--- config.mk ---
export PLATFORM = asap7
export DESIGN_NAME = alu_arbiter
export DESIGN_NICKNAME = d
export VERILOG_FILES = /design/src/rtl/alu_arbiter_pkg.sv /design/src/rtl/alu_arbiter_alu.sv /design/src/rtl/alu_arbiter.sv
export SDC_FILE = /design/constraint.sdc
export NUM_CORES = 1
export LEC_CHECK = 0
export ABC_AREA = 1
export BUFFER_PORTS_ARGS = -buffer_cell BUFx4_ASAP7_75t_R
export CAP_MARGIN = 10
export CORE_UTILIZATION = 55
export CORNER = TC
export CTS_CLUSTER_SIZE = 30
export DETAILED_ROUTE_END_ITERATION = 12
export GPL_ROUTABILITY_DRIVEN = 0
export GPL_TIMING_DRIVEN = 0
export PLACE_DENSITY = 0.82
export SKIP_LAST_GASP = 1
export SLEW_MARGIN = 5
export SYNTH_ARGS = -nofsm -noshare
export SYNTH_HDL_FRONTEND = slang
export SYNTH_SLANG_ARGS = --single-unit
--- constraint.sdc ---
# times in ps, capacitances in fF
create_clock -name clk -period 526 [get_ports clk]
set_input_delay 131.5 -clock clk [delete_from_list [all_inputs] [get_ports clk]]
set_output_delay 131.5 -clock clk [all_outputs]
set_load 5 [all_outputs]
--- src/rtl/alu_arbiter_pkg.sv ---
// Shared definitions for the two-requester ALU arbiter: ALU command encodings,
// arbiter FSM states and the settle counter width.
package alu_arbiter_pkg;

  typedef enum logic [2:0] {
    CMD_ADD = 3'b000,
    CMD_SUB = 3'b001,
    CMD_SLT = 3'b011,
    CMD_AND = 3'b100,
    CMD_OR  = 3'b101,
    CMD_XOR = 3'b110
  } alu_cmd_e;

  typedef enum logic [1:0] {
    ST_IDLE,
    ST_SETTLE,
    ST_RESP
  } state_e;

  localparam int unsigned CNT_W = 4;

endpackage

--- src/rtl/alu_arbiter_alu.sv ---
// 32-bit combinational ALU shared by the arbiter; flags follow two's-complement
// add/subtract, with carryout meaning "no borrow" on subtraction.
module alu_arbiter_alu
  import alu_arbiter_pkg::*;
(
  input  logic [31:0] operand_a,
  input  logic [31:0] operand_b,
  input  logic [2:0]  command,
  output logic [31:0] result,
  output logic        carryout,
  output logic        zero,
  output logic        overflow
);

  logic        sub;
  logic [31:0] b_eff;
  logic [32:0] sum;
  logic        add_ovf;

  always_comb begin
    sub      = (command == CMD_SUB) || (command == CMD_SLT);
    b_eff    = sub ? ~operand_b : operand_b;
    sum      = {1'b0, operand_a} + {1'b0, b_eff} + {32'd0, sub};
    add_ovf  = (operand_a[31] == b_eff[31]) && (sum[31] != operand_a[31]);
    result   = '0;
    carryout = 1'b0;
    overflow = 1'b0;
    case (command)
      CMD_ADD, CMD_SUB: begin
        result   = sum[31:0];
        carryout = sum[32];
        overflow = add_ovf;
      end
      CMD_SLT: result = {31'd0, sum[31] ^ add_ovf};
      CMD_AND: result = operand_a & operand_b;
      CMD_OR:  result = operand_a | operand_b;
      CMD_XOR: result = operand_a ^ operand_b;
      default: result = '0;
    endcase
    zero = (result == '0);
  end

endmodule

--- src/rtl/alu_arbiter.sv ---
// Round-robin arbiter sharing one ALU between two requesters; operands are held
// for SETTLE_CYCLES before the result is captured and offered as a response.
module alu_arbiter
  import alu_arbiter_pkg::*;
#(
  parameter int unsigned SETTLE_CYCLES = 2
) (
  input  logic        clk,
  input  logic        rst_n,
  input  logic        req0_valid,
  output logic        req0_ready,
  input  logic [31:0] req0_a,
  input  logic [31:0] req0_b,
  input  logic [2:0]  req0_cmd,
  input  logic        req1_valid,
  output logic        req1_ready,
  input  logic [31:0] req1_a,
  input  logic [31:0] req1_b,
  input  logic [2:0]  req1_cmd,
  output logic        rsp_valid,
  input  logic        rsp_ready,
  output logic        rsp_id,
  output logic [31:0] rsp_result,
  output logic        rsp_carryout,
  output logic        rsp_zero,
  output logic        rsp_overflow
);

  state_e           state;
  logic [CNT_W-1:0] count;
  logic             last_grant;
  logic             grant;
  logic             accept;
  logic [31:0]      op_a;
  logic [31:0]      op_b;
  logic [2:0]       op_cmd;
  logic             op_id;
  logic [31:0]      alu_result;
  logic             alu_carryout;
  logic             alu_zero;
  logic             alu_overflow;

  // With both requesting, the one not served last wins; otherwise the lone requester.
  always_comb begin
    if (req0_valid && req1_valid) grant = ~last_grant;
    else                          grant = req1_valid;
  end

  assign req0_ready = (state == ST_IDLE) && rst_n && !grant;
  assign req1_ready = (state == ST_IDLE) && rst_n &&  grant;
  assign accept     = (req0_valid && req0_ready) || (req1_valid && req1_ready);

  alu_arbiter_alu u_alu (
    .operand_a (op_a),
    .operand_b (op_b),
    .command   (op_cmd),
    .result    (alu_result),
    .carryout  (alu_carryout),
    .zero      (alu_zero),
    .overflow  (alu_overflow)
  );

  always_ff @(posedge clk) begin
    if (!rst_n) begin
      state        <= ST_IDLE;
      count        <= '0;
      last_grant   <= 1'b1;
      op_a         <= '0;
      op_b         <= '0;
      op_cmd       <= '0;
      op_id        <= 1'b0;
      rsp_valid    <= 1'b0;
      rsp_id       <= 1'b0;
      rsp_result   <= '0;
      rsp_carryout <= 1'b0;
      rsp_zero     <= 1'b0;
      rsp_overflow <= 1'b0;
    end else begin
      case (state)
        ST_IDLE: begin
          if (accept) begin
            op_a       <= grant ? req1_a   : req0_a;
            op_b       <= grant ? req1_b   : req0_b;
            op_cmd     <= grant ? req1_cmd : req0_cmd;
            op_id      <= grant;
            last_grant <= grant;
            count      <= CNT_W'(SETTLE_CYCLES - 1);
            state      <= ST_SETTLE;
          end
        end
        ST_SETTLE: begin
          if (count == '0) begin
            rsp_valid    <= 1'b1;
            rsp_id       <= op_id;
            rsp_result   <= alu_result;
            rsp_carryout <= alu_carryout;
            rsp_zero     <= alu_zero;
            rsp_overflow <= alu_overflow;
            state        <= ST_RESP;
          end else begin
            count <= count - CNT_W'(1);
          end
        end
        ST_RESP: begin
          if (rsp_ready) begin
            rsp_valid <= 1'b0;
            state     <= ST_IDLE;
          end
        end
        default: state <= ST_IDLE;
      endcase
    end
  end

endmodule

--- asap7_excerpts/config.mk ---
# Some lines of asap7/config.mk
# The design's config.mk overrides what is set with ?=.
export DONT_USE_CELLS          = *x1p*_ASAP7* *xp*_ASAP7*
export DONT_USE_CELLS          += SDF* ICG*
export IO_PLACER_H             ?= M4
export IO_PLACER_V             ?= M5
export PLACE_DENSITY ?= 0.60
export MIN_ROUTING_LAYER       ?= M2
export MIN_CLK_ROUTING_LAYER   ?= M4
export MAX_ROUTING_LAYER       ?= M7
--- asap7_excerpts/tech.lef ---
# Some lines of asap7/lef/asap7_tech_1x_201209.lef
LAYER M1
  TYPE ROUTING ;
  DIRECTION VERTICAL ;
  PITCH 0.036 ;
  WIDTH 0.018 ;
END M1
LAYER M2
  TYPE ROUTING ;
  DIRECTION HORIZONTAL ;
  WIDTH 0.018 ;
  PITCH 0.045 0.036 ;
END M2
LAYER M3
  TYPE ROUTING ;
  DIRECTION VERTICAL ;
  PITCH 0.036 ;
  WIDTH 0.018 ;
END M3
LAYER M4
  TYPE ROUTING ;
  DIRECTION HORIZONTAL ;
  PITCH 0.048 ;
  WIDTH 0.024 ;
END M4
LAYER M5
  TYPE ROUTING ;
  DIRECTION VERTICAL ;
  PITCH 0.048 ;
  WIDTH 0.024 ;
END M5
LAYER M6
  TYPE ROUTING ;
  DIRECTION HORIZONTAL ;
  PITCH 0.064 ;
  WIDTH 0.032 ;
END M6
LAYER M7
  TYPE ROUTING ;
  DIRECTION VERTICAL ;
  PITCH 0.064 ;
  WIDTH 0.032 ;
  TYPE ROUTING ;
  DIRECTION VERTICAL ;
END M7
# Some lines of asap7/lef/asap7sc7p5t_28_R_1x_220121a.lef
SITE asap7sc7p5t
  CLASS CORE ;
  SIZE 0.054 BY 0.270 ;
END asap7sc7p5t
--- asap7_excerpts/setRC.tcl ---
# Some lines of asap7/setRC.tcl
# Resistance in kohm and capacitance in fF, per um of wire. Final timing uses extracted values instead.
set_layer_rc -layer M2 -resistance 4.62311E-02 -capacitance 1.84542E-01
set_layer_rc -layer M3 -resistance 3.63251E-02 -capacitance 1.53955E-01
set_layer_rc -layer M4 -resistance 2.03083E-02 -capacitance 1.89434E-01
set_layer_rc -layer M5 -resistance 1.93005E-02 -capacitance 1.71593E-01
set_layer_rc -layer M6 -resistance 1.18619E-02 -capacitance 1.76146E-01
set_layer_rc -layer M7 -resistance 1.25311E-02 -capacitance 1.47030E-01
set_wire_rc -signal -resistance 3.23151E-02 -capacitance 1.73323E-01
set_wire_rc -clock -resistance 5.13971E-02 -capacitance 1.44549E-01
--- asap7_excerpts/cells.lib ---
/* An excerpt, not the whole library; the values are those that the flow read. Cells: for some kinds
   of gate, the type with the most instances after synthesis of run 1. It also covers part of the
   worst setup path after synthesis of run 1. Delay tables are given for some arcs of that path, cut
   to the rows and columns near its slews and loads. Of an arc's conditions, only those that set its
   delay on the path are kept. All files have the units and conditions of the first. Everything else
   is left out. */
/* asap7/lib/NLDM/asap7sc7p5t_AO_RVT_TT_nldm_211120.lib.gz */
library (asap7sc7p5t_AO_RVT_TT_nldm_211120) {
  delay_model : table_lookup;
  capacitive_load_unit (1,ff);
  leakage_power_unit : "1pW";
  time_unit : "1ps";
  voltage_unit : "1V";
  input_threshold_pct_fall : 50;
  input_threshold_pct_rise : 50;
  nom_temperature : 25;
  nom_voltage : 0.7;
  output_threshold_pct_fall : 50;
  output_threshold_pct_rise : 50;
  slew_lower_threshold_pct_fall : 10;
  slew_lower_threshold_pct_rise : 10;
  slew_upper_threshold_pct_fall : 90;
  slew_upper_threshold_pct_rise : 90;
  operating_conditions (PVT_0P7V_25C) {
    process : 1;
    temperature : 25;
    voltage : 0.7;
  }
  lu_table_template (delay_template_7x7_x1) {
    variable_1 : input_net_transition;
    variable_2 : total_output_net_capacitance;
  }
  cell (AOI21x1_ASAP7_75t_R) {
    area : 0.11664;
    leakage_power () {
      value : 126.959;
    }
    pin (Y) {
      direction : output;
      function : "(!A1 * !B) + (!A2 * !B)";
      timing () {
        related_pin : "A2";
        timing_sense : negative_unate;
        timing_type : combinational;
        cell_rise (delay_template_7x7_x1) {
          index_1 ("10, 20");
          index_2 ("0.36, 0.72, 1.44, 2.88, 5.76");
          values ( \
            "10.205, 11.6247, 14.4887, 20.0967, 31.2791", \
            "12.4691, 14.1163, 17.1697, 22.8172, 33.9947" \
          );
        }
      }
    }
    pin (A1) {
      direction : input;
      capacitance : 1.11252;
    }
    pin (A2) {
      direction : input;
      capacitance : 0.963289;
    }
    pin (B) {
      direction : input;
      capacitance : 1.13437;
    }
  }
}
/* asap7/lib/NLDM/asap7sc7p5t_INVBUF_RVT_TT_nldm_220122.lib.gz */
library (asap7sc7p5t_INVBUF_RVT_TT_nldm_211120) {
  lu_table_template (delay_template_7x7_x1) {
    variable_1 : input_net_transition;
    variable_2 : total_output_net_capacitance;
  }
  cell (BUFx4f_ASAP7_75t_R) {
    area : 0.11664;
    pin (Y) {
      direction : output;
      function : "A";
      timing () {
        related_pin : "A";
        timing_sense : positive_unate;
        timing_type : combinational;
        cell_fall (delay_template_7x7_x1) {
          index_1 ("20, 40, 80");
          index_2 ("5.76, 11.52");
          values ( \
            "25.9408, 31.1485", \
            "32.2832, 37.5894", \
            "41.0096, 46.4767" \
          );
        }
      }
    }
    pin (A) {
      direction : input;
      capacitance : 1.00419;
    }
  }
  cell (INVx1_ASAP7_75t_R) {
    area : 0.04374;
    leakage_power () {
      value : 51.1588;
    }
    pin (Y) {
      direction : output;
      function : "!A";
    }
    pin (A) {
      direction : input;
      capacitance : 0.619928;
    }
  }
}
/* asap7/lib/NLDM/asap7sc7p5t_OA_RVT_TT_nldm_211120.lib.gz */
library (asap7sc7p5t_OA_RVT_TT_nldm_211120) {
  lu_table_template (delay_template_7x7_x1) {
    variable_1 : input_net_transition;
    variable_2 : total_output_net_capacitance;
  }
  cell (OAI21x1_ASAP7_75t_R) {
    area : 0.11664;
    pin (Y) {
      direction : output;
      function : "(!A1 * !A2) + (!B)";
      timing () {
        related_pin : "B";
        timing_sense : negative_unate;
        timing_type : combinational;
        when : "(!A1 * A2)";
        cell_fall (delay_template_7x7_x1) {
          index_1 ("20, 40, 80");
          index_2 ("0.72, 1.44, 2.88");
          values ( \
            "12.418, 15.0063, 19.373", \
            "15.9785, 19.4435, 25.0625", \
            "20.6534, 25.3402, 32.9824" \
          );
        }
      }
    }
    pin (A1) {
      direction : input;
      capacitance : 1.1124;
    }
    pin (A2) {
      direction : input;
      capacitance : 0.952497;
    }
    pin (B) {
      direction : input;
      capacitance : 1.25069;
    }
  }
}
/* asap7/lib/NLDM/asap7sc7p5t_SEQ_RVT_TT_nldm_220123.lib */
library (asap7sc7p5t_SEQ_RVT_TT_nldm_220123) {
  lu_table_template (delay_template_7x7) {
    variable_1 : input_net_transition;
    variable_2 : total_output_net_capacitance;
  }
  cell (DFFHQNx1_ASAP7_75t_R) {
    area : 0.2916;
    pin (QN) {
      direction : output;
      function : "IQN";
      timing () {
        related_pin : "CLK";
        timing_sense : non_unate;
        timing_type : rising_edge;
        cell_fall (delay_template_7x7) {
          index_1 ("5, 10, 20");
          index_2 ("0.72, 1.44, 2.88");
          values ( \
            "45.3965, 50.6291, 58.9449", \
            "47.1353, 52.3665, 60.6831", \
            "50.4067, 55.6394, 63.9543" \
          );
        }
      }
    }
    pin (CLK) {
      direction : input;
      capacitance : 0.474736;
    }
    pin (D) {
      direction : input;
      capacitance : 0.558822;
    }
    ff (IQN,IQNN) {
      clocked_on : "CLK";
      next_state : "!D";
    }
  }
}
/* asap7/lib/NLDM/asap7sc7p5t_SIMPLE_RVT_TT_nldm_211120.lib.gz */
library (asap7sc7p5t_SIMPLE_RVT_TT_nldm_211120) {
  lu_table_template (delay_template_7x7_x1) {
    variable_1 : input_net_transition;
    variable_2 : total_output_net_capacitance;
  }
  cell (FAx1_ASAP7_75t_R) {
    area : 0.20412;
    pin (CON) {
      direction : output;
      function : "(!A * !B) + (!A * !CI) + (!B * !CI)";
      timing () {
        related_pin : "B";
        timing_sense : negative_unate;
        timing_type : combinational;
        when : "(A * !CI)";
        cell_fall (delay_template_7x7_x1) {
          index_1 ("10, 20, 40, 80");
          index_2 ("1.44, 2.88, 5.76");
          values ( \
            "21.5257, 29.8683, 46.3445", \
            "24.7767, 33.1976, 49.7263", \
            "31.0518, 39.6323, 56.3047", \
            "40.6195, 51.7009, 69.926" \
          );
        }
      }
    }
    pin (SN) {
      direction : output;
      function : "(A * B * !CI) + (A * !B * CI) + (!A * B * CI) + (!A * !B * !CI)";
    }
    pin (A) {
      direction : input;
      capacitance : 1.82696;
    }
    pin (B) {
      direction : input;
      capacitance : 1.99671;
    }
    pin (CI) {
      direction : input;
      capacitance : 1.49446;
    }
  }
  cell (NAND2x1_ASAP7_75t_R) {
    area : 0.08748;
    leakage_power () {
      value : 91.2355;
    }
    pin (Y) {
      direction : output;
      function : "(!A) + (!B)";
    }
    pin (A) {
      direction : input;
      capacitance : 0.990183;
    }
    pin (B) {
      direction : input;
      capacitance : 0.990331;
    }
  }
  cell (NAND2x2_ASAP7_75t_R) {
    area : 0.1458;
    pin (Y) {
      direction : output;
      function : "(!A) + (!B)";
      timing () {
        related_pin : "B";
        timing_sense : negative_unate;
        timing_type : combinational;
        cell_fall (delay_template_7x7_x1) {
          index_1 ("5, 10, 20");
          index_2 ("5.76, 11.52");
          values ( \
            "12.998, 21.2762", \
            "14.6821, 22.9604", \
            "17.8812, 26.0806" \
          );
        }
      }
    }
    pin (A) {
      direction : input;
      capacitance : 1.92205;
    }
    pin (B) {
      direction : input;
      capacitance : 2.03952;
    }
  }
  cell (NOR2x1_ASAP7_75t_R) {
    area : 0.08748;
    leakage_power () {
      value : 82.0628;
    }
    pin (Y) {
      direction : output;
      function : "(!A * !B)";
      timing () {
        related_pin : "B";
        timing_sense : negative_unate;
        timing_type : combinational;
        cell_rise (delay_template_7x7_x1) {
          index_1 ("10, 20, 40");
          index_2 ("0.72, 1.44, 2.88, 5.76");
          values ( \
            "9.71345, 12.7294, 18.3724, 29.6078", \
            "12.2779, 15.8252, 21.623, 32.8967", \
            "15.6756, 20.4139, 27.8606, 39.4473" \
          );
        }
      }
    }
    pin (A) {
      direction : input;
      capacitance : 1.00136;
    }
    pin (B) {
      direction : input;
      capacitance : 1.01718;
    }
  }
}
* Cells and area after synthesis of run 1, for the excerpt's cell types
Instances and area:
- INVx1 | count 208, area 9.098 µm²
- AOI21x1 | count 196, area 22.861 µm²
- NAND2x1 | count 167, area 14.609 µm²
- NOR2x1 | count 156, area 13.647 µm²
- OAI21x1 | count 135, area 15.746 µm²
- DFFHQNx1 | count 112, area 32.659 µm²
- NAND2x2 | count 14, area 2.041 µm²
- BUFx4f | count 2, area 0.233 µm²
- FAx1 | count 1, area 0.204 µm²
- types not in the excerpt (29) | count 574, area 59.034 µm²
- total | count 1565, area 170.134 µm²

* Cell delays on the worst setup path before layout of run 1
OpenSTA, ideal clock, no wires.
Start of the path: path type register to register, clock arrival at the launching flip-flop 0.0 ps
Arcs:
- DFFHQNx1 | arc CLK -> QN, edges rise -> fall, input transition 0.0 ps, fanout 1, load 1.20 fF, cell delay 47.2 ps, arrival at the output 47.2 ps
- BUFx6f | arc A -> Y, edges fall -> fall, input transition 22.9 ps, fanout 4, load 6.58 fF, cell delay 24.9 ps, arrival at the output 72.1 ps
- INVx5 | arc A -> Y, edges fall -> rise, input transition 12.4 ps, fanout 7, load 9.04 fF, cell delay 13.8 ps, arrival at the output 85.9 ps
- NAND2x2 | arc B -> Y, edges rise -> fall, input transition 19.0 ps, fanout 7, load 7.30 fF, cell delay 19.8 ps, arrival at the output 105.6 ps
- BUFx4f | arc A -> Y, edges fall -> fall, input transition 27.4 ps, fanout 10, load 9.82 fF, cell delay 32.0 ps, arrival at the output 137.6 ps
- OAI21x1 | arc A2 -> Y, edges fall -> rise, input transition 21.3 ps, fanout 2, load 3.24 fF, cell delay 24.6 ps, arrival at the output 162.2 ps
- FAx1 | arc B -> CON, edges rise -> fall, input transition 36.3 ps, fanout 2, load 1.58 fF, cell delay 30.8 ps, arrival at the output 193.0 ps
- INVx1 | arc A -> Y, edges fall -> rise, input transition 38.3 ps, fanout 1, load 1.25 fF, cell delay 18.9 ps, arrival at the output 211.9 ps
- OAI21x1 | arc B -> Y, edges rise -> fall, input transition 21.4 ps, fanout 1, load 0.95 fF, cell delay 13.5 ps, arrival at the output 225.4 ps
- OAI21x1 | arc A2 -> Y, edges fall -> rise, input transition 14.6 ps, fanout 4, load 4.26 fF, cell delay 26.8 ps, arrival at the output 252.2 ps
- AOI21x1 | arc A2 -> Y, edges rise -> fall, input transition 44.5 ps, fanout 3, load 2.89 fF, cell delay 22.5 ps, arrival at the output 274.8 ps
- NOR2x1 | arc B -> Y, edges fall -> rise, input transition 28.1 ps, fanout 2, load 2.82 fF, cell delay 23.9 ps, arrival at the output 298.6 ps
- NOR2x2 | arc A -> Y, edges rise -> fall, input transition 32.0 ps, fanout 2, load 2.46 fF, cell delay 18.7 ps, arrival at the output 317.3 ps
- XOR2x1 | arc A -> Y, edges fall -> fall, input transition 18.9 ps, fanout 1, load 0.96 fF, cell delay 27.0 ps, arrival at the output 344.3 ps
- AOI21x1 | arc A2 -> Y, edges fall -> rise, input transition 15.3 ps, fanout 2, load 2.17 fF, cell delay 18.8 ps, arrival at the output 363.1 ps
- NAND3x1 | arc C -> Y, edges rise -> fall, input transition 26.6 ps, fanout 1, load 1.01 fF, cell delay 13.6 ps, arrival at the output 376.7 ps
- NOR2x1 | arc B -> Y, edges fall -> rise, input transition 16.1 ps, fanout 1, load 0.99 fF, cell delay 12.5 ps, arrival at the output 389.3 ps
- NAND2x1 | arc A -> Y, edges rise -> fall, input transition 15.3 ps, fanout 1, load 1.01 fF, cell delay 10.7 ps, arrival at the output 400.0 ps
- NOR2x1 | arc B -> Y, edges fall -> rise, input transition 12.6 ps, fanout 1, load 0.99 fF, cell delay 11.6 ps, arrival at the output 411.6 ps
- NAND2x1 | arc A -> Y, edges rise -> fall, input transition 14.4 ps, fanout 1, load 0.96 fF, cell delay 10.4 ps, arrival at the output 422.0 ps
- AOI21x1 | arc A2 -> Y, edges fall -> rise, input transition 11.4 ps, fanout 1, load 0.56 fF, cell delay 11.3 ps, arrival at the output 433.3 ps
End of the path: arrival time 433.3 ps, data required time 504.5 ps, setup slack 71.2 ps

==> flow_metrics.py, run 1 <==
metrics = {
    "yosys": {
        "synth-seq-area-share": 0.192,
        "synth_warnings": 1,
        "synth_area_per_cell_um2": 0.109,
        "syn_area_um2": 170,
        "syn_inst": 1565,
        "synthArstFlopShare": 0,
        "synth_top_flop_cell": "DFFHQNx1",
        "ys_seq_elements": 112,
        "syn_nets": 1705,
        "synthDistinctLibCells": 38,
    },
    "clock_tree": {
        "cts_htree_levels": 3,
        "insertion_delay_ps": 72,
        "cts_hold_buf": 0,
        "cts_resized": 0,
        "clk_pin_slew_worst_paths_ps": 34,
        "numCtsBuffers": 9,
        "cts-root-buf": "BUFx4",
        "cts_tree": "built",
        "cts.sinks": 112,
        "cts_buffer_depth": 2,
    },
    "final_layout": {
        "multiInputGateArea_um2": 118,
        "drive_gt1_frac": 0.310,
        "layout_common_cells": "208 x INVx1, 196 x AOI21x1, 187 x BUFx4",
        "layout_commonest_cell": "INVx1",
        "nNetsFinal": 1897,
        "diodes": 0,
        "fillers": 1680,
        "seqCellArea_um2": 32.7,
        "syn2layout_area_growth_pct": 14.1,
    },
    "floorplan": {
        "num_rows": 64,
        "coreArea_um2": 303,
        "fp.dieW_um": 19.6,
        "dieArea_um2": 384,
        "die_h_um": 19.6,
        "initial_core_util": 0.561,
        "io_pins": 178,
    },
    "timing": {
        "worst_slew_pin_slew_ps": 83.2,
        "post-route-min-period_ps": 509,
        "setup_slack_ps": 16.5,
        "maxSlewViolCount": 0,
        "tns_ps": 0,
        "post-route-period-util": 0.969,
        "maxSlewHeadroom": 0.740,
        "setup_violations": 0,
        "clock_skew_ps": 6.17,
        "hold_viol_final": 0,
        "clock.fmax_mhz": 1960,
        "rsz0062_at_grt": "no",
    },
    "power": {
        "ir_drop_v": 0.00250,
        "power_density_mw_per_mm2": 7930,
        "p_leak_uw": 0.171,
    },
    "drt": {
        "drt_first_iter_violations": 280,
        "drc": 0,
        "m3_length_mm": 2.16,
        "ant_nets": 0,
        "drt-total-wl_mm": 4.54,
        "dr.max_layer_used": "M6",
        "wl_m2_mm": 1.57,
        "first_pass_iters": 4,
        "vias_per_cell": 7.64,
        "wl_per_cell_um": 2.41,
        "dr_wl_m4_um": 706,
        "num_vias": 14400,
    },
    "setup_path": {
        "startpoint_type": "flop",
        "end_kind": "flop",
        "crit_slowest_cell": "DFFHQNx1",
        "crit_family": "compound AO/OA/AOI/OAI gates",
        "path_buf_inv": 4,
        "required_ps": 583,
        "cp_max_fo": 10,
        "worstPathCellList": "BUFx6f, INVx5, NAND2x2, BUFx4f, OAI21x1, FAx1, INVx1, OAI21x1, OAI21x1, AOI21x1, NOR2x1, NOR2x2, OAI21x1, AND2x2, OAI21x1, NOR3x1, NAND2x1, NOR2x1, NAND2x1, AOI21x1",
        "worstSetupPathType": "flop to flop",
        "cp.arrival_ps": 566,
        "cpPeakStageDelay_ps": 58,
        "crit_top_cell": "OAI21x1",
    },
    "job": {
        "maxCapViolations": 0,
    },
    "global_route": {
        "gr-usage-all-layers": 0.143,
        "grt_max_degree": 18,
        "overflow": 0,
        "grt_pass1_vias": 13000,
        "grt_first_pass_wirelength_mm": 6.87,
    },
    "outcome": {
        "run_status": "completed",
    },
    "place": {
        "port_buffers": 177,
        "hpwl_mm": 3.88,
        "pre_cts_ws_ps": 15.2,
    },
    "min_path": {
        "hold_path_class": "flop to flop",
    },
}
## what timing repair did
action / 4_1_cts / 5_1_grt
hold endpoints to repair: 0 / 0
setup endpoints to repair: 0 / 1
setup buffers: 0 / 4
## cell type report
type                       instances  area share
clock inverter                     3     0.00150
buffer                           115      0.0501
sequential                       112       0.168
multi-input combinational       1124       0.609
timing repair buffer             181      0.0949
tap                              128      0.0192
clock buffer                      11     0.00759
inverter                         214      0.0491
## cells in the mapped netlist (4+ instances only)
| cell type | count | share of area |
|---|---|---|
| AND2x2 | 47 | 0.024 |
| AND3x1 | 8 | 0.0041 |
| AO21x1 | 109 | 0.056 |
| AO32x1 | 69 | 0.047 |
| AOI21x1 | 196 | 0.13 |
| BUFx2 | 94 | 0.040 |
| BUFx3 | 7 | 0.0036 |
| BUFx6f | 7 | 0.0060 |
| DFFHQNx1 | 112 | 0.19 |
| INVx1 | 208 | 0.053 |
| INVx2 | 4 | 0.0014 |
| MAJx2 | 5 | 0.0039 |
| NAND2x1 | 167 | 0.086 |
| NAND2x2 | 14 | 0.012 |
| NAND3x1 | 35 | 0.033 |
| NOR2x1 | 156 | 0.080 |
| NOR2x2 | 14 | 0.012 |
| OA21x2 | 86 | 0.052 |
| OAI21x1 | 135 | 0.093 |
| OR2x2 | 42 | 0.022 |
| OR3x1 | 5 | 0.0026 |
| XOR2x2 | 18 | 0.017 |
## power by group
group	total [uW]	switching (uW)	internal (uW)
Sequential	354	32.1	321
Combinational	1040	651	388
Clock	146	89.2	56.9
Total	1540	772	767
## per-layer routing
metal,global-route usage,vias up
M1,-,5557
M2,0.328,7598
M3,0.289,1150
M4,0.0494,112
M5,0.0243,5
M6,0,0
M7,0,-
## state kept, by name (all words and copies together), names as in the netlist
signal / count
op_cmd: 3
state: 2
rsp_zero: 1
rsp_valid: 1
rsp_id: 1
op_id: 1
op_b: 32
op_a: 32
rsp_carryout: 1
count: 4
rsp_result: 32
last_grant: 1
rsp_overflow: 1
## logic make-up (layout without fill, tap and decap cells)
| family | Yosys count | count (layout) | share of synthesized area |
|---|---|---|---|
| compound gates | 604 | 604 | 0.390 |
| simple gates | 492 | 492 | 0.279 |
| xor+xnor | 22 | 22 | 0.0210 |
| flops | 112 | 112 | 0.192 |
| buf+inv | 329 | 524 | 0.113 |
| fa+ha+maj | 6 | 6 | 0.00506 |
## per-stage QoR
| step | total power, uW | util | hold WS (ps) | cells | cell area (um2) |
|---|---|---|---|---|---|
| after floorplan | 1220 | - | 64.4 | 1565 | 170 |
| after global placement | 1380 | 0.633 | 66.4 | 1870 | 192 |
| after detailed placement | 1390 | 0.633 | 66.3 | 1870 | 192 |
| after CTS | 1530 | 0.639 | 65.7 | 1884 | 194 |
| after global routing | 1590 | 0.640 | 68.0 | 1888 | 194 |
| final | 1540 | 0.640 | 65.5 | 1888 | 194 |
## worst paths after layout
check	from	to	slack, ps	cells after the start
setup / recovery	op_cmd[0]$_SDFFE_PN0P_	rsp_zero$_SDFFE_PN0P_	17	20
hold / removal	rsp_result[12]$_SDFFE_PN0P_	rsp_result[12]$_SDFFE_PN0P_	65	2
setup reg to reg	op_cmd[0]$_SDFFE_PN0P_	rsp_zero$_SDFFE_PN0P_	17	20
hold reg to reg	rsp_result[12]$_SDFFE_PN0P_	rsp_result[12]$_SDFFE_PN0P_	65	2
## tightest hold or removal path: cells and delay by family (launching register included)
kind / cells / cell delay, ps
flip-flops: 1 / 55
AO/OA/AOI/OAI: 2 / 29
Power figures use the tool's default switching activity.
==> run 2, diff against run 1 <==
Settings changed: CORE_UTILIZATION 55 to 60, PLACE_DENSITY 0.82 to 0.88.
==> run 2 against run 1 <==
Against the previous run: core utilization is 5.0 points higher; design area hardly changed; power decreased by 0.96%; count of clock-buffer cells in the layout shrank 1; register-to-register slack better by 2 ps; fmax is 0.36% higher; clock power is 7% lower; cell count fell by 0.21%; die area decreased by 7.5%.
==> flow_metrics.py, run 2 (synthesis gave the netlist of run 1 again) <==
metrics = {
    "drt": {
        "drc": 0,
        "drt_first_iter_violations": 218,
        "drt-total-wl_mm": 4.42,
        "first_pass_iters": 5,
        "vias_per_cell": 7.68,
        "dr_wl_m4_um": 744,
        "wl_m2_mm": 1.44,
        "wl_per_cell_um": 2.35,
        "num_vias": 14500,
        "m3_length_mm": 2.10,
        "ant_nets": 0,
    },
    "timing": {
        "rsz0062_at_grt": "no",
        "maxSlewHeadroom": 0.750,
        "clock_skew_ps": 6.63,
        "post-route-period-util": 0.965,
        "setup_slack_ps": 18.3,
        "worst_slew_pin_slew_ps": 80.1,
        "post-route-min-period_ps": 508,
        "hold_viol_final": 0,
        "tns_ps": 0,
        "setup_violations": 0,
        "clock.fmax_mhz": 1970,
        "maxSlewViolCount": 0,
    },
    "setup_path": {
        "reg2reg_setup_slack_ps": 18,
        "r2r-start": "op_cmd[0]$_SDFFE_PN0P_",
        "cp.arrival_ps": 575,
        "worstSetupPathType": "flop to flop",
        "startpoint_type": "flop",
        "r2r_end": "rsp_zero$_SDFFE_PN0P_",
        "end_kind": "flop",
        "required_ps": 594,
        "cp_max_fo": 10,
        "r2r_cells": 21,
    },
    "power": {
        "p_leak_uw": 0.170,
        "ir_drop_v": 0.00224,
        "power_density_mw_per_mm2": 7860,
    },
    "final_layout": {
        "stdcell_count": 1884,
        "nNetsFinal": 1895,
        "drive_gt1_frac": 0.310,
        "top_regs": "op_a: 32 flops, op_b: 32 flops, rsp_result: 32 flops",
        "layout_commonest_cell": "INVx1",
        "syn2layout_area_growth_pct": 14.0,
        "diodes": 0,
        "fillers": 1536,
        "layout_common_cells": "208 x INVx1, 196 x AOI21x1, 187 x BUFx4",
    },
    "floorplan": {
        "num_rows": 62,
        "io_pins": 178,
        "dieArea_um2": 355,
        "fp.dieW_um": 18.8,
        "initial_core_util": 0.605,
        "coreArea_um2": 281,
        "die_h_um": 18.8,
    },
    "clock_tree": {
        "cts_htree_levels": 3,
        "cts_resized": 0,
        "cts.sinks": 112,
        "cts-root-buf": "BUFx4",
        "cts_tree": "built",
        "clk_pin_slew_worst_paths_ps": 38,
        "cts_hold_buf": 0,
        "cts_buffer_depth": 2,
        "numCtsBuffers": 9,
        "insertion_delay_ps": 73,
    },
    "place": {
        "hpwl_mm": 3.79,
        "pre_cts_ws_ps": 17.0,
        "placed_cells_incl_taps": 1866,
        "port_buffers": 177,
    },
    "min_path": {
        "hold_path_class": "flop to flop",
        "hold_end": "rsp_result[5]$_SDFFE_PN0P_",
        "holdCritStartpoint": "rsp_result[5]$_SDFFE_PN0P_",
        "hold_depth": 2,
    },
    "outcome": {
        "run_status": "completed",
    },
    "global_route": {
        "gr-usage-all-layers": 0.150,
        "grt_pass1_vias": 13200,
        "grt_max_degree": 20,
        "grt_first_pass_wirelength_mm": 6.80,
        "overflow": 0,
    },
    "job": {
        "maxCapViolations": 0,
    },
}
[run 2: cell types whose count changed in the layout (fill, tap and decap cells not counted), sizes merged]
cell,change
INV,+1
BUF,-3
CKINVDC,+2
[run 2: layout make-up]
cell class | instances | area, um2 | area share
clock buffers | 10 | 0.991 | 0.00511
well taps | 124 | 3.62 | 0.0186
clock inverters | 6 | 1.05 | 0.00541
inverters | 214 | 9.54 | 0.0491
repair buffers | 179 | 18.2 | 0.0940
plain buffers | 115 | 9.72 | 0.0501
flip-flops and latches | 112 | 32.7 | 0.168
multi-input cells | 1124 | 118 | 0.609
[run 2: worst max-delay path: stages, from the launching register on]
cell and delay [ps]:
DFFHQNx1 61, BUFx6f 24, INVx5 14, NAND2x2 27, BUFx4f 37, OAI21x1 25
FAx1 39, INVx1 19, OAI21x1 12, OAI21x1 20, BUFx3 28, NAND3x1 25
INVx1 15, OAI21x1 18, NAND2x1 15, AND2x2 23, OAI21x1 16, NOR2x1 17
NAND3x1 18, NOR2x1 15, NAND2x1 14, AOI21x1 11
[run 2: layer usage]
metal,up-vias,global-route usage,share of wire
M3,1161,0.301,0.48
M7,-,0,0
M2,7641,0.344,0.33
M6,0,0,0.0014
M5,3,0.0328,0.027
M4,110,0.0529,0.17
M1,5553,-,-
[run 2: per-stage QoR]
stage | util | area, um2 | total power [uW] | hold WS [ps]
floorplan | - | 170 | 1220 | 64.4
global placement | 0.682 | 192 | 1370 | 66.2
detailed placement | 0.682 | 192 | 1390 | 65.8
CTS | 0.690 | 194 | 1510 | 65.1
global route | 0.690 | 194 | 1570 | 69.2
finish | 0.690 | 194 | 1520 | 65.2
[run 2: worst max-delay path by stage]
| stage | start | to | slack, ps | cells after the start |
|---|---|---|---|---|
| floorplan | op_cmd[0]$_SDFFE_PN0P_ | rsp_zero$_SDFFE_PN0P_ | 71 | 20 |
| global route | op_cmd[0]$_SDFFE_PN0P_ | rsp_zero$_SDFFE_PN0P_ | 0.6 | 21 |
| detailed placement | op_cmd[0]$_SDFFE_PN0P_ | rsp_zero$_SDFFE_PN0P_ | 17 | 20 |
| global placement | op_cmd[0]$_SDFFE_PN0P_ | rsp_zero$_SDFFE_PN0P_ | 23 | 20 |
| CTS | op_cmd[0]$_SDFFE_PN0P_ | rsp_zero$_SDFFE_PN0P_ | 10 | 20 |
| finish | op_cmd[0]$_SDFFE_PN0P_ | rsp_zero$_SDFFE_PN0P_ | 18 | 21 |
[run 2: repair_timing]
| action | 4_1_cts | 5_1_grt |
|---|---|---|
| setup buffers | 0 | 2 |
| endpoints found under the setup margin | 0 | 1 |
| endpoints found under the hold margin | 0 | 0 |
[run 2: power by group]
group          switching [uW]  internal [uW]
registers                32.0            321
logic                     649            387
clock network            94.9           40.7
total                     775            749
==> run 3, diff against run 2 <==
Settings changed: MAX_ROUTING_LAYER set to M5.
==> run 3 against run 2 <==
Against the previous run: critical path depth is the same; highest routed layer is now M5; global-route usage grew 4.5 points; largest power group unchanged; worst hold slack is essentially flat; combinational power is essentially flat; sequential power is essentially flat.
==> flow_metrics.py, run 3 (synthesis gave the netlist of run 1 again) <==
metrics = {
    "power": {
        "ir_drop_v": 0.00225,
        "p_seq_frac": 0.232,
        "pwr-share-comb": 0.680,
        "intPower_uw": 749,
        "p_sw_uw": 776,
        "p_leak_uw": 0.170,
        "power_frac_clock": 0.088,
        "power_density_mw_per_mm2": 7860,
        "p_sw_frac": 0.509,
    },
    "timing": {
        "rsz0062_at_grt": "no",
        "post-route-period-util": 0.965,
        "worst_slew_pin_slew_ps": 82.4,
        "setup_violations": 0,
        "clock.fmax_mhz": 1970,
        "tns_ps": 0,
        "maxSlewViolCount": 0,
        "hold_viol_final": 0,
        "holdWs_ps": 65.1,
        "maxSlewHeadroom": 0.743,
        "post-route-min-period_ps": 507,
        "clock_skew_ps": 6.77,
    },
    "clock_tree": {
        "cts_buffer_depth": 2,
        "insertion_delay_ps": 74,
        "cts_resized": 0,
        "cts-root-buf": "BUFx4",
        "numCtsBuffers": 9,
        "cts.sinks": 112,
        "cts_htree_levels": 3,
        "cts_tree": "built",
        "clk_pin_slew_worst_paths_ps": 37,
    },
    "min_path": {
        "hold_end": "rsp_result[5]$_SDFFE_PN0P_",
        "holdCritStartpoint": "rsp_result[5]$_SDFFE_PN0P_",
        "hold_path_class": "flop to flop",
        "hold_depth": 2,
    },
    "place": {
        "placed_area_um2": 192,
        "placed_cells_incl_taps": 1866,
        "port_buffers": 177,
        "hpwl_mm": 3.79,
    },
    "setup_path": {
        "required_ps": 594,
        "worstSetupPathType": "flop to flop",
        "cp_max_fo": 10,
        "r2r_end": "rsp_zero$_SDFFE_PN0P_",
        "reg2reg_setup_slack_ps": 19,
        "cp.arrival_ps": 575,
        "r2r-start": "op_cmd[0]$_SDFFE_PN0P_",
        "startpoint_type": "flop",
        "r2r_cells": 21,
        "end_kind": "flop",
    },
    "drt": {
        "first_pass_iters": 5,
        "m3_length_mm": 2.12,
        "wl_m2_mm": 1.50,
        "drt_first_iter_violations": 237,
        "drc": 0,
        "ant_nets": 0,
        "num_vias": 14400,
        "vias_per_cell": 7.66,
        "drt-total-wl_mm": 4.42,
        "dr_wl_m4_um": 703,
        "wl_per_cell_um": 2.34,
    },
    "final_layout": {
        "layout_common_cells": "208 x INVx1, 196 x AOI21x1, 187 x BUFx4",
        "diodes": 0,
        "syn2layout_area_growth_pct": 14.0,
        "layout_commonest_cell": "INVx1",
        "stdcell_area_um2": 194,
        "nNetsFinal": 1895,
        "top_regs": "op_a: 32 flops, op_b: 32 flops, rsp_result: 32 flops",
        "stdcell_count": 1884,
        "drive_gt1_frac": 0.310,
        "utilization": 0.690,
    },
    "floorplan": {
        "io_pins": 178,
        "die_h_um": 18.8,
        "initial_core_util": 0.605,
        "num_rows": 62,
        "dieArea_um2": 355,
        "fp.dieW_um": 18.8,
        "coreArea_um2": 281,
    },
    "global_route": {
        "grt_first_pass_wirelength_mm": 6.80,
        "grt_max_degree": 20,
        "grt_pass1_vias": 13200,
        "gr-usage-all-layers": 0.196,
        "overflow": 0,
    },
    "outcome": {
        "run_status": "completed",
    },
    "job": {
        "maxCapViolations": 0,
    },
}
## run 3: repair_timing
action                     in CTS  in global routing
setup buffers                   0                  2
setup endpoints to repair       0                  1
hold buffers                    0                  0
## run 3: stage by stage
step | total power [uW] | setup WS, ps
finish | 1520 | 18.6
floorplan | 1220 | 71.2
CTS | 1510 | 9.69
global route | 1570 | 0.717
detailed placement | 1390 | 16.8
global placement | 1370 | 22.4
## run 3: how the worst max path moves through the flow
stage	start	slack, ps	end
3_3_place_gp	op_cmd[0]$_SDFFE_PN0P_	22	rsp_zero$_SDFFE_PN0P_
3_5_place_dp	op_cmd[0]$_SDFFE_PN0P_	17	rsp_zero$_SDFFE_PN0P_
4_1_cts	op_cmd[0]$_SDFFE_PN0P_	10	rsp_zero$_SDFFE_PN0P_
5_1_grt	op_cmd[0]$_SDFFE_PN0P_	0.7	rsp_zero$_SDFFE_PN0P_
2_1_floorplan	op_cmd[0]$_SDFFE_PN0P_	71	rsp_zero$_SDFFE_PN0P_
6_report	op_cmd[0]$_SDFFE_PN0P_	19	rsp_zero$_SDFFE_PN0P_
## run 3: final cells by class
class,count,area [um2]
inverter,214,9.54
clock inverter,6,1.05
timing repair buffer,179,18.2
sequential,112,32.7
multi-input combinational,1124,118
buffer,115,9.72
clock buffer,10,0.991
tap,124,3.62
fill,1536,87.1
## run 3: power groups by stage
stage / registers, uW / logic (uW) / clock network, uW
6_report: 353 / 1040 / 135
5_1_grt: 356 / 1080 / 141
4_1_cts: 353 / 1020 / 135
3_5_place_dp: 365 / 1020 / 0
3_3_place_gp: 364 / 1010 / 0
2_1_floorplan: 361 / 864 / 0
## run 3: per-layer routing
metal | global-route usage | vias up | share of wire
M2 | 0.345 | 7576 | 0.34
M7 | - | - | 0
M4 | 0.0507 | 113 | 0.16
M5 | 0.0278 | 0 | 0.022
M1 | - | 5552 | -
M6 | - | 0 | 0
M3 | 0.305 | 1183 | 0.48
## run 3: critical path: stages, from the launching register on
cell,delay [ps]
DFFHQNx1,61
BUFx6f,24
INVx5,14
NAND2x2,28
BUFx4f,37
OAI21x1,25
FAx1,39
INVx1,19
OAI21x1,12
OAI21x1,20
BUFx3,28
NAND3x1,25
INVx1,15
OAI21x1,18
NAND2x1,15
AND2x2,23
OAI21x1,16
NOR2x1,17
NAND3x1,18
NOR2x1,15
NAND2x1,14
AOI21x1,11
